<file path="config.mk">
export PLATFORM = asap7
export DESIGN_NAME = keypad_scan_ctrl
export DESIGN_NICKNAME = d
export VERILOG_FILES = /design/src/rtl/keypad_scan_ctrl.sv
export SDC_FILE = /design/constraint.sdc
export NUM_CORES = 1
export LEC_CHECK = 0
export BUFFER_PORTS_ARGS = -buffer_cell BUFx2_ASAP7_75t_R
export CAP_MARGIN = 40
export CORE_ASPECT_RATIO = 0.8
export CORE_MARGIN = 1.5
export CORE_UTILIZATION = 54
export CORNER = TC
export DETAILED_ROUTE_END_ITERATION = 6
export GPL_ROUTABILITY_DRIVEN = 1
export PLACE_DENSITY = 0.79
export RECOVER_POWER = 50
export SETUP_SLACK_MARGIN = 15.0
export SLEW_MARGIN = 10
export SYNTH_ARGS = -nofsm -noshare
export SYNTH_HDL_FRONTEND = slang
export SYNTH_SLANG_ARGS = --single-unit
export TNS_END_PERCENT = 20
</file>
<file path="constraint.sdc">
# times in ps, capacitances in fF
create_clock -name clk -period 320 [get_ports clk]
set_input_delay 64 -clock clk [delete_from_list [all_inputs] [get_ports clk]]
set_output_delay 64 -clock clk [all_outputs]
set_load 5 [all_outputs]
</file>
<file path="src/rtl/keypad_scan_ctrl.sv">
// keypad_scan_ctrl: 4x4 keypad row scanner with debounce and a valid/ready key port.
// Define KEYPAD_REPEAT_EN to build the hold-to-repeat path.
module keypad_scan_ctrl #(
  parameter int unsigned SETTLE_CYCLES = 16,
  parameter int unsigned DB_CYCLES     = 4,
  parameter int unsigned REPEAT_CYCLES = 50000
) (
  input  logic       clk,
  input  logic       reset,
  input  logic       scan_en,
  input  logic [3:0] col,
  output logic [3:0] rows,
  output logic [3:0] key_code,
  output logic       key_valid,
  input  logic       key_ready,
  output logic       busy
);

  localparam logic [2:0] SETTLE   = 3'd0;
  localparam logic [2:0] SCAN     = 3'd1;
  localparam logic [2:0] DEBOUNCE = 3'd2;
  localparam logic [2:0] EMIT     = 3'd3;
  localparam logic [2:0] RELEASE  = 3'd4;

  localparam logic [15:0] SET_LAST = 16'(SETTLE_CYCLES - 1);
  localparam logic [15:0] DB_LAST  = 16'(DB_CYCLES - 1);

  logic [2:0]  state;
  logic [15:0] cnt;
  logic [3:0]  col_m;
  logic [3:0]  col_s;
  logic [3:0]  dec;
  logic [3:0]  rot;
  logic        key_on;
  logic        same;
  logic        rpt_hit;

  function automatic logic [3:0] decode(
    input logic [3:0] r,
    input logic [3:0] c
  );
    logic [1:0] ri;
    logic [1:0] ci;
    logic [3:0] k;
    ri = 2'd0;
    unique case (1'b1)
      r[3]:    ri = 2'd3;
      r[2]:    ri = 2'd2;
      r[1]:    ri = 2'd1;
      default: ri = 2'd0;
    endcase
    // highest asserted column wins
    if (c[3])      ci = 2'd3;
    else if (c[2]) ci = 2'd2;
    else if (c[1]) ci = 2'd1;
    else           ci = 2'd0;
    case ({ri, ci})
      4'h0:    k = 4'h1;
      4'h1:    k = 4'h2;
      4'h2:    k = 4'h3;
      4'h3:    k = 4'hA;
      4'h4:    k = 4'h4;
      4'h5:    k = 4'h5;
      4'h6:    k = 4'h6;
      4'h7:    k = 4'hB;
      4'h8:    k = 4'h7;
      4'h9:    k = 4'h8;
      4'hA:    k = 4'h9;
      4'hB:    k = 4'hC;
      4'hC:    k = 4'hE;
      4'hD:    k = 4'h0;
      4'hE:    k = 4'hF;
      default: k = 4'hD;
    endcase
    return k;
  endfunction

  always_ff @(posedge clk or negedge reset) begin
    if (!reset) begin
      col_m <= 4'b0;
      col_s <= 4'b0;
    end else begin
      col_m <= col;
      col_s <= col_m;
    end
  end

  assign dec    = decode(rows, col_s);
  assign key_on = |col_s;
  assign same   = key_on && (dec == key_code);
  assign rot    = {rows[2:0], rows[3]};
  assign busy   = (state != SETTLE) && (state != SCAN);

`ifdef KEYPAD_REPEAT_EN
  localparam logic [15:0] RPT_LAST = 16'(REPEAT_CYCLES - 1);

  logic [15:0] rpt_cnt;

  assign rpt_hit = (state == RELEASE) && same &&
                   (rpt_cnt == RPT_LAST);

  // restarts whenever the held key drops or a repeat fires
  always_ff @(posedge clk or negedge reset) begin
    if (!reset) begin
      rpt_cnt <= 16'd0;
    end else if ((state == RELEASE) && same && !rpt_hit) begin
      rpt_cnt <= rpt_cnt + 16'd1;
    end else begin
      rpt_cnt <= 16'd0;
    end
  end
`else
  logic unused_rpt;

  assign unused_rpt = ^REPEAT_CYCLES;
  assign rpt_hit    = 1'b0;
`endif

  always_ff @(posedge clk or negedge reset) begin
    if (!reset) begin
      state     <= SETTLE;
      cnt       <= 16'd0;
      rows      <= 4'b0001;
      key_code  <= 4'h0;
      key_valid <= 1'b0;
    end else begin
      case (state)
        SETTLE: begin
          if (scan_en) begin
            if (cnt == SET_LAST) begin
              state <= SCAN;
              cnt   <= 16'd0;
            end else begin
              cnt <= cnt + 16'd1;
            end
          end
        end
        SCAN: begin
          if (scan_en) begin
            if (key_on) begin
              key_code <= dec;
              state    <= DEBOUNCE;
              cnt      <= 16'd0;
            end else begin
              rows  <= rot;
              state <= SETTLE;
            end
          end
        end
        DEBOUNCE: begin
          if (same) begin
            if (cnt == DB_LAST) begin
              state     <= EMIT;
              key_valid <= 1'b1;
              cnt       <= 16'd0;
            end else begin
              cnt <= cnt + 16'd1;
            end
          end else begin
            rows  <= rot;
            state <= SETTLE;
            cnt   <= 16'd0;
          end
        end
        EMIT: begin
          if (key_ready) begin
            key_valid <= 1'b0;
            state     <= RELEASE;
            cnt       <= 16'd0;
          end
        end
        RELEASE: begin
          if (!key_on) begin
            if (cnt == DB_LAST) begin
              rows  <= rot;
              state <= SETTLE;
              cnt   <= 16'd0;
            end else begin
              cnt <= cnt + 16'd1;
            end
          end else if (rpt_hit) begin
            state     <= EMIT;
            key_valid <= 1'b1;
            cnt       <= 16'd0;
          end else begin
            cnt <= 16'd0;
          end
        end
        default: begin
          state     <= SETTLE;
          cnt       <= 16'd0;
          key_valid <= 1'b0;
        end
      endcase
    end
  end

endmodule

</file>
==> results of run 1 <==
## metal layers
layer  up-vias  part of all wire, %  wire length, um
M7           -                    0                0
M6           0                    0                0
M5           2                  1.8               11
M4          16                  9.7               58
M3         134                   47              281
M2        1293                   41              243
M1         915                    -                -
## sequential cells by signal, summed over array words and instances, names as in the netlist
register	count
rows	4
col_s	4
col_m	4
cnt	16
key_code	4
state	3
key_valid	1
## through the flow
step / hold WS, ps / cell area [um2] / util (%) / setup slack [ps]
3_5_place_dp: 47.4 / 39.4 / 68.0 / -14.4
6_report: 21.5 / 41.1 / 70.9 / -16.6
4_1_cts: 2.11 / 40.8 / 70.3 / -14.9
3_3_place_gp: 46.7 / 39.4 / 68.0 / -11.2
5_1_grt: 15.3 / 41.1 / 70.9 / -26.8
2_1_floorplan: 37.3 / 33.9 / - / -13.2
## power breakdown
| group | internal [mW] | switching [mW] | total, mW |
|---|---|---|---|
| logic | 0.128 | 0.148 | 0.276 |
| clock network | 0.0318 | 0.0478 | 0.0796 |
| registers | 0.121 | 0.0174 | 0.139 |
## worst paths after layout
path	from	endpoint	slack, ps	cells past startpoint
max reg2reg	col_s[1]	cnt[8]	-17	8
max	col_s[1]	cnt[8]	-17	8
min	col[1]	col_m[1]	21	2
min reg2reg	col_m[1]	col_s[1]	45	1
max in group asynchronous	reset	cnt[8]	220	2
min in group asynchronous	reset	key_code[0]	22	1
## kinds of logic after synthesis
logic type | Yosys count | share of synthesized area, %
other cells | 1 | 0.135
simple gates | 84 | 27.7
buf+inv | 38 | 8.16
xor+xnor | 7 | 3.52
flops | 36 | 42.2
compound gates | 49 | 18.3
## cells in the final DEF (no fill, tap or decap), drive strengths merged
master     count
INV           30
OR3           13
OAI22          1
AO32           2
AND3          16
NAND3          1
BUF           77
OR4            4
OAI21          8
OA22           2
AOI21          6
AND4          11
NAND2         12
AO211          1
OR5            1
TIEHI         36
AND2          12
AND5           3
NOR2           9
AO21          11
AOI22          5
AO221          1
XNOR2          5
OR2            2
OA211          2
DFFASRHQN     36
AOI211         1
OA21           6
XOR2           2
AO22           2
OA31           1
## layout make-up
| cell class | count | share of cell area, % |
|---|---|---|
| multi-input cells | 140 | 39.2 |
| flip-flops and latches | 36 | 33.2 |
| repair buffers | 71 | 15.1 |
| tie cells | 36 | 3.83 |
| well taps | 50 | 3.55 |
| inverters | 28 | 3.26 |
| clock buffers | 6 | 1.38 |
| clock inverters | 2 | 0.390 |
## repair_timing
action	4_1_cts	5_1_grt
hold endpoints to repair	0	4
endpoints found under the setup margin	23	24
pin swaps	11	2
hold buffers	0	4
setup buffers	4	0
resized for setup	5	1
cloned	1	0
==> results.toml, run 1 <==
[yosys]
synth_seq_cells = 36
synth_most_common_cell = "DFFASRHQNx1"
ys_seq_area_share_pct = 42.2
syn_inst = 215
ys_types = 46
netlist_top_cells_count = "DFFASRHQNx1 (36), INVx1 (25), OR3x1 (12), AND4x1 (11), NAND2x1 (11)"
synth_area_um2 = 32.3
synthArstFlopShare_pct = 100
ys_top_cells_by_area = "DFFASRHQNx1 (42%), AND3x4 (3.8%), AND4x1 (3.5%)"
syn-mean-instance-area_um2 = 0.150
yosysWarnings = 1
yosysTopAreaCellShare_pct = 42.2
yosys.area.top_type = "DFFASRHQNx1"
yosys_most_used_dff = "DFFASRHQNx1"

[outcome]
outcome = "complete, but fails checks"
violations = "setup timing"

[sta]
skew_ps = 4.82
max-slew-margin-rel_pct = 59.8
final_max_slew_viol_count = 0
rsz0062_at_grt = "yes"
worst_slack_ps = -16.6
finalHoldViolCount = 0
worstMarginPinSlew_ps = 129
finalCritPeriodShare_pct = 105
fmax_ghz = 2.97
setup_violations = 22
finalSetupTns_ps = -217
finalCriticalPeriod_ps = 337

[drt]
final_antenna_net_count = 0
post_drt_wl_per_cell_um = 1.61
firstDrtPassIters = 4
drt-initial-drc-count = 41
viasPerCell = 6.40
vias = 2360
drc = 0
routed_wl_um = 595

[die]
die_x_um = 11.7
dieArea_um2 = 116
rows = 25
initial_core_util_pct = 55.8
die_y_um = 9.92
core_um2 = 58.0
ios = 18

[finish]
area_growth_pct = 27.2
seq_area_um2 = 13.6
n_antenna_cell = 0
multi_input_area_um2 = 16.1
fin_cells = 369
nets = 326
layout-drive-gt1-share_pct = 40.8
nFillCells = 312

[global_routing]
grt.overflow.total = 0
m4_usage_pct = 2.00
use_m3_pct = 12.1
m2_usage_pct = 15.9
grt_max_degree = 29
grt_usage_pct = 6.49
grt_pass1_vias = 2205
grt_busiest_layer = "M2"
grt_pass1_wl_um = 990

[clock_tree]
clock-root-buffer = "BUFx2"
cts_buffer_depth = 2
htree_levels = 2
cts_tree = "done"
clkLatencyLatePin_ps = 54
cts_buffers = 5
path_clk_slew_ps = 35
cts_sinks = 36

[setup_path]
path_buf_inv = 2
slowest_delay_ps = 86
crit_type = "reg2reg"
path_max_fanout = 6
critical_path.top_delay_family = "compound AO/OA/AOI/OAI gates"
cp_cell_sequence = "INVx2, AND2x2, AO32x1, OA31x2, AND5x2, AO21x2, BUFx6f, OA211x2"
end_kind = "flip-flop"
cp_data_required_time_ps = 357
cp-start-kind = "flip-flop"
cp.arrival_ps = 374
cpMaxStageDelayCell = "DFFASRHQNx1"

[placed_design]
portBuffers = 17
place_congestion = 0.540
dp_hpwl_um = 446
dp.cells = 352

[power_and_ir_drop]
powerDensity_nw_per_um2 = 12000
leakagePower_nw = 35.4
vdd_drop_max_mv = 3.96
finalPower_mw = 0.495

[flow_run]
maxCapViolCount = 0

[min_path]
hp-class = "in2reg"
No activity file was read; power rests on OpenSTA's default activity.
==> run 2, diff against run 1 <==
--- a/config.mk
+++ b/config.mk
@@ -9,15 +9,14 @@
 export CAP_MARGIN = 40
 export CORE_ASPECT_RATIO = 0.8
 export CORE_MARGIN = 1.5
-export CORE_UTILIZATION = 54
+export CORE_UTILIZATION = 60
 export CORNER = TC
 export DETAILED_ROUTE_END_ITERATION = 6
 export GPL_ROUTABILITY_DRIVEN = 1
-export PLACE_DENSITY = 0.79
+export PLACE_DENSITY = 0.83
 export RECOVER_POWER = 50
 export SETUP_SLACK_MARGIN = 15.0
 export SLEW_MARGIN = 10
 export SYNTH_ARGS = -nofsm -noshare
 export SYNTH_HDL_FRONTEND = slang
 export SYNTH_SLANG_ARGS = --single-unit
-export TNS_END_PERCENT = 20
==> constraint.sdc (replaced) <==
# times in ps, capacitances in fF
create_clock -name clk -period 330 [get_ports clk]
set_input_delay 66 -clock clk [delete_from_list [all_inputs] [get_ports clk]]
set_output_delay 66 -clock clk [all_outputs]
set_load 5 [all_outputs]
==> run 2 against run 1 <==
Against the previous run: the flow still finishes with violations (setup timing); power shrank 5.8%; global-route usage grew 0.21 points; worst hold slack lost 15 ps; utilization grew 8.1 points; register-to-register slack gained 9 ps; die area shrank 7.3%; critical path depth is the same; clock skew is essentially flat; non-clock buffer count shrank 15; cell count shrank 5.1%.
==> results.toml, run 2 (synthesis results as in run 1) <==
[outcome]
outcome = "complete, but fails checks"
violations = "setup timing"

[placed_design]
portBuffers = 17
place_congestion = 0.528
dp_hpwl_um = 437

[sta]
max-slew-margin-rel_pct = 50.9
skew_ps = 4.80
finalHoldViolCount = 0
final_max_slew_viol_count = 0
fin_hold_ws_ps = 6.78
worstMarginPinSlew_ps = 157
setup_violations = 11
finalCriticalPeriod_ps = 337
finalCritPeriodShare_pct = 102
fmax_ghz = 2.97
rsz0062_at_grt = "yes"
worst_slack_ps = -7.24

[finish]
layout-drive-gt1-share_pct = 38.8
n_antenna_cell = 0
nFillCells = 241
top_register = "cnt"
largest_reg_flops = 16
layout_common_cells = "DFFASRHQNx1 (36), TIEHIx1 (36), BUFx3 (32)"
nets = 311
area_growth_pct = 23.8
fin_util_pct = 79.0

[global_routing]
grt_max_degree = 37
grt_busiest_layer = "M2"
use_m3_pct = 12.3
grt_usage_pct = 6.70
grt.overflow.total = 0
grt_pass1_vias = 2099
m4_usage_pct = 2.28
m2_usage_pct = 16.7
grt_pass1_wl_um = 941

[power_and_ir_drop]
clkPwrFrac_pct = 16.2
leakagePower_nw = 33.7
powerDensity_nw_per_um2 = 11600
vdd_drop_max_mv = 5.20
p_sw_mw = 0.202
swShare_pct = 43.4
pwr-share-seq_pct = 28.8
p_comb_share_pct = 55.0
finalPower_mw = 0.466
intPower_mw = 0.263

[setup_path]
slowest_delay_ps = 86
cp_num_cells = 8
crit_type = "reg2reg"
cp.arrival_ps = 374
cp-start-kind = "flip-flop"
path_buf_inv = 2
cpMaxStageDelayCell = "DFFASRHQNx1"
critical_path.top_delay_family = "compound AO/OA/AOI/OAI gates"
cp_cell_sequence = "INVx2, AND2x2, AO32x1, OA31x2, AND5x2, AO21x2, BUFx6f, OA211x2"
reg2reg_depth = 8
path_max_fanout = 8
end_kind = "flip-flop"
cp_data_required_time_ps = 367

[clock_tree]
ctsHoldBuffers = 0
path_clk_slew_ps = 35
clkLatencyLatePin_ps = 53
clock-root-buffer = "BUFx2"
cts_sinks = 36
cts_buffer_depth = 2
cts_tree = "done"
cts_buffers = 5
htree_levels = 2

[drt]
vias = 2360
firstDrtPassIters = 2
drc = 0
post_drt_wl_per_cell_um = 1.60
viasPerCell = 6.74
routed_wl_um = 561
drt-initial-drc-count = 46
final_antenna_net_count = 0

[die]
core_um2 = 50.6
ios = 18
die_x_um = 11.2
initial_core_util_pct = 63.8
dieArea_um2 = 107
rows = 23
die_y_um = 9.57

[min_path]
hp-class = "in2reg"
hold_depth = 1

[flow_run]
maxCapViolCount = 0
-- run 2: changes by cell type in the layout (fill, tap and decap cells not counted), sizes merged --
cell / change
BUF: -15
-- run 2: worst register-to-register path: stages, from the launching register on --
cell and delay, ps:
DFFASRHQNx1 86, INVx2 25, AND2x2 24, AO32x1 37, OA31x2 34, AND5x2 33
AO21x2 28, BUFx6f 25, OA211x2 29
-- run 2: stage by stage --
step                cells  TNS [ps]  setup slack, ps  instance area (um2)
floorplan             250     -3.22            -3.22                 33.9
global placement      339     -2.87           -0.786                 38.7
detailed placement    339     -25.7            -4.82                 38.7
CTS                   349     -34.1            -5.42                 39.9
global route          350      -142            -13.2                 40.0
finish                350     -48.6            -7.24                 40.0
-- run 2: layout make-up --
class | count | area, um2 | share of cell area (%)
multi-input combinational | 140 | 16.3 | 40.8
sequential | 36 | 13.6 | 34.1
timing repair buffer | 56 | 5.06 | 12.6
tie | 36 | 1.57 | 3.93
inverter | 28 | 1.34 | 3.35
tap | 46 | 1.34 | 3.35
clock buffer | 6 | 0.569 | 1.42
clock inverter | 2 | 0.160 | 0.401
-- run 2: per-layer routing --
metal	wire length, um	up-vias
M7	0	-
M5	10	0
M3	258	148
M6	0	0
M4	61	16
M2	231	1310
M1	-	886
-- run 2: worst paths after layout --
check                               from  endpoint  slack, ps
worst min register to register  col_m[3]  col_s[3]         47
worst max-delay path            col_s[1]    cnt[8]         -7
worst max register to register  col_s[1]    cnt[8]         -7
max in group asynchronous          reset   rows[0]        224
min in group asynchronous          reset   cnt[12]         36
worst min-delay path              col[3]  col_m[3]          7
-- run 2: power groups by stage --
stage	Clock [mW]	Sequential [mW]	Combinational, mW
3_5_place_dp	0	0.137	0.252
4_1_cts	0.0766	0.134	0.255
6_report	0.0756	0.134	0.256
3_3_place_gp	0	0.137	0.249
2_1_floorplan	0	0.133	0.210
5_1_grt	0.0805	0.136	0.266
-- run 2: what timing repair did --
item / in CTS / in global routing
endpoints found under the setup margin: 23 / 24
resized for setup: 3 / 1
setup buffers: 2 / 1
pin swaps: 7 / 1
==> run 3, diff against run 2 <==
--- a/config.mk
+++ b/config.mk
@@ -5,15 +5,16 @@
 export SDC_FILE = /design/constraint.sdc
 export NUM_CORES = 1
 export LEC_CHECK = 0
+export ABC_AREA = 1
 export BUFFER_PORTS_ARGS = -buffer_cell BUFx2_ASAP7_75t_R
 export CAP_MARGIN = 40
 export CORE_ASPECT_RATIO = 0.8
 export CORE_MARGIN = 1.5
-export CORE_UTILIZATION = 60
+export CORE_UTILIZATION = 61
 export CORNER = TC
 export DETAILED_ROUTE_END_ITERATION = 6
 export GPL_ROUTABILITY_DRIVEN = 1
-export PLACE_DENSITY = 0.83
+export PLACE_DENSITY = 0.84
 export RECOVER_POWER = 50
 export SETUP_SLACK_MARGIN = 15.0
 export SLEW_MARGIN = 10
==> run 3 against run 2 <==
Against the previous run: the run still ends with setup timing unresolved; power up 17%; combinational power up 28%; non-clock buffer count down 9; register-to-register slack worse by 10 ps; die area up 3.3%; critical path type unchanged; largest power group unchanged.
==> results.toml, run 3 <==
[finish]
nets = 351
layout_common_cells = "INVx1 (38), DFFASRHQNx1 (36), TIEHIx1 (36)"
area_growth_pct = 22.2
largest_reg_flops = 16
fin_cells = 392
n_antenna_cell = 0
top_register = "cnt"
layout-drive-gt1-share_pct = 30.8
final_common_cell = "INVx1"
fin_util_pct = 77.6
final_area_um2 = 42.1

[setup_path]
path_max_fanout = 11
end_kind = "flip-flop"
cp-start-kind = "flip-flop"
crit_type = "reg2reg"
cp.arrival_ps = 385
cp_data_required_time_ps = 368

[min_path]
hp-class = "in2reg"

[drt]
vias = 2390
routed_wl_um = 586
firstDrtPassIters = 4
drt-initial-drc-count = 78
final_antenna_net_count = 0
post_drt_wl_per_cell_um = 1.49
viasPerCell = 6.10
drc = 0

[yosys]
ys_types = 26
yosys_most_used_dff = "DFFASRHQNx1"
syn-mean-instance-area_um2 = 0.134
synth_area_um2 = 34.4
yosys.area.top_type = "DFFASRHQNx1"
netlist_top_cells_count = "INVx1 (39), DFFASRHQNx1 (36), NAND2x1 (27), NOR2x1 (27), OA21x2 (17)"
yosysTopAreaCellShare_pct = 39.6
ys_seq_area_share_pct = 39.6
ys_top_cells_by_area = "DFFASRHQNx1 (40%), NAND2x1 (6.9%), NOR2x1 (6.9%)"
synthArstFlopShare_pct = 100
synth_most_common_cell = "INVx1"
yosysWarnings = 1
syn_inst = 257
synth_seq_cells = 36

[global_routing]
grt_pass1_vias = 2225
grt.overflow.total = 0
grt_pass1_wl_um = 1000
grt_max_degree = 37
grt_usage_pct = 6.81

[clock_tree]
cts_sinks = 36
clock-root-buffer = "BUFx2"
cts_buffers = 5
cts_buffer_depth = 2
htree_levels = 2
clkLatencyLatePin_ps = 54
ctsHoldBuffers = 0
path_clk_slew_ps = 35
cts_tree = "done"

[sta]
fmax_ghz = 2.88
finalSetupTns_ps = -290
worst_slack_ps = -17.4
finalCritPeriodShare_pct = 105
skew_ps = 5.16
finalHoldViolCount = 0
finalCriticalPeriod_ps = 347
setup_violations = 22
max-slew-margin-rel_pct = 51.7
worstMarginPinSlew_ps = 155
final_max_slew_viol_count = 0
rsz0062_at_grt = "yes"

[die]
rows = 24
dieArea_um2 = 111
die_x_um = 11.4
initial_core_util_pct = 63.5
core_um2 = 54.2
die_y_um = 9.72
ios = 18

[placed_design]
placed_cell_area_um2 = 40.9
dp.cells = 382
portBuffers = 17
pre_cts_slack_ps = -12.4
dp_hpwl_um = 470
place_congestion = 0.562

[power_and_ir_drop]
powerDensity_nw_per_um2 = 13000
pwr-share-seq_pct = 24.4
intPower_mw = 0.282
p_comb_share_pct = 59.8
clkPwrFrac_pct = 15.8
leakagePower_nw = 33.2
p_sw_mw = 0.265
vdd_drop_max_mv = 4.70
swShare_pct = 48.5

[flow_run]
maxCapViolCount = 0

[outcome]
outcome = "complete, but fails checks"
violations = "setup timing"
run 3: worst paths after layout:
path	from	slack [ps]	cells after the start	endpoint
max	rows[3]	-17	10	cnt[1]
min	col[1]	6	1	col_m[1]
max reg2reg	rows[3]	-17	10	cnt[1]
min reg2reg	col_m[1]	46	1	col_s[1]
max in group asynchronous	reset	225	1	rows[0]
min in group asynchronous	reset	34	1	cnt[8]
run 3: cells by family (layout without fill, tap and decap cells):
| group | after synthesis | after routing | share of synthesized area, % |
|---|---|---|---|
| AO/OA/AOI/OAI | 56 | 56 | 17.7 |
| XOR/XNOR | 14 | 14 | 6.52 |
| buffers and inverters | 46 | 98 | 6.44 |
| flip-flops | 36 | 36 | 39.6 |
| other | 1 | 36 | 0.127 |
| AND/OR/NAND/NOR | 104 | 104 | 29.5 |
run 3: power by group through the flow:
stage	logic, mW	registers [mW]	clock network (mW)
after global routing	0.341	0.135	0.0903
after detailed placement	0.317	0.136	0
final	0.327	0.133	0.0861
after global placement	0.315	0.136	0
after floorplan	0.258	0.132	0
after CTS	0.325	0.133	0.0869
run 3: timing repair:
action,in CTS,in global routing
resized for setup,2,2
endpoints found under the setup margin,24,24
setup buffers,1,2
pin swaps,11,2
run 3: critical path, cell delays in order (launching register included):
cell and delay, ps:
DFFASRHQNx1 88, NAND2x2 38, INVx3 18, AO21x1 27, AOI21x1 20, XOR2x2 32, NOR2x1 13, NAND2x1 14
OAI21x1 26, BUFx6f 29, OA21x2 24
run 3: stage by stage:
step	power, mW	hold slack, ps
2_1_floorplan	0.390	39.3
3_3_place_gp	0.451	46.7
3_5_place_dp	0.454	47.9
4_1_cts	0.545	4.54
5_1_grt	0.566	0.575
6_report	0.547	6.36
run 3: final cells by class:
cell class | count | area (um2)
multi-input cells | 174 | 18.6
fillers | 286 | 12.2
clock inverters | 1 | 0.117
inverters | 43 | 2.00
clock buffers | 7 | 0.744
tie cells | 36 | 1.57
repair buffers | 47 | 4.01
well taps | 48 | 1.40
flip-flops and latches | 36 | 13.6
run 3: metal layers:
metal,routed length (um),GRT usage (%),up-vias
M6,0,0,0
M5,8,1.21,0
M2,241,17.7,1287
M4,63,2.42,15
M1,-,-,959
M3,272,12.1,129
M7,0,0,-
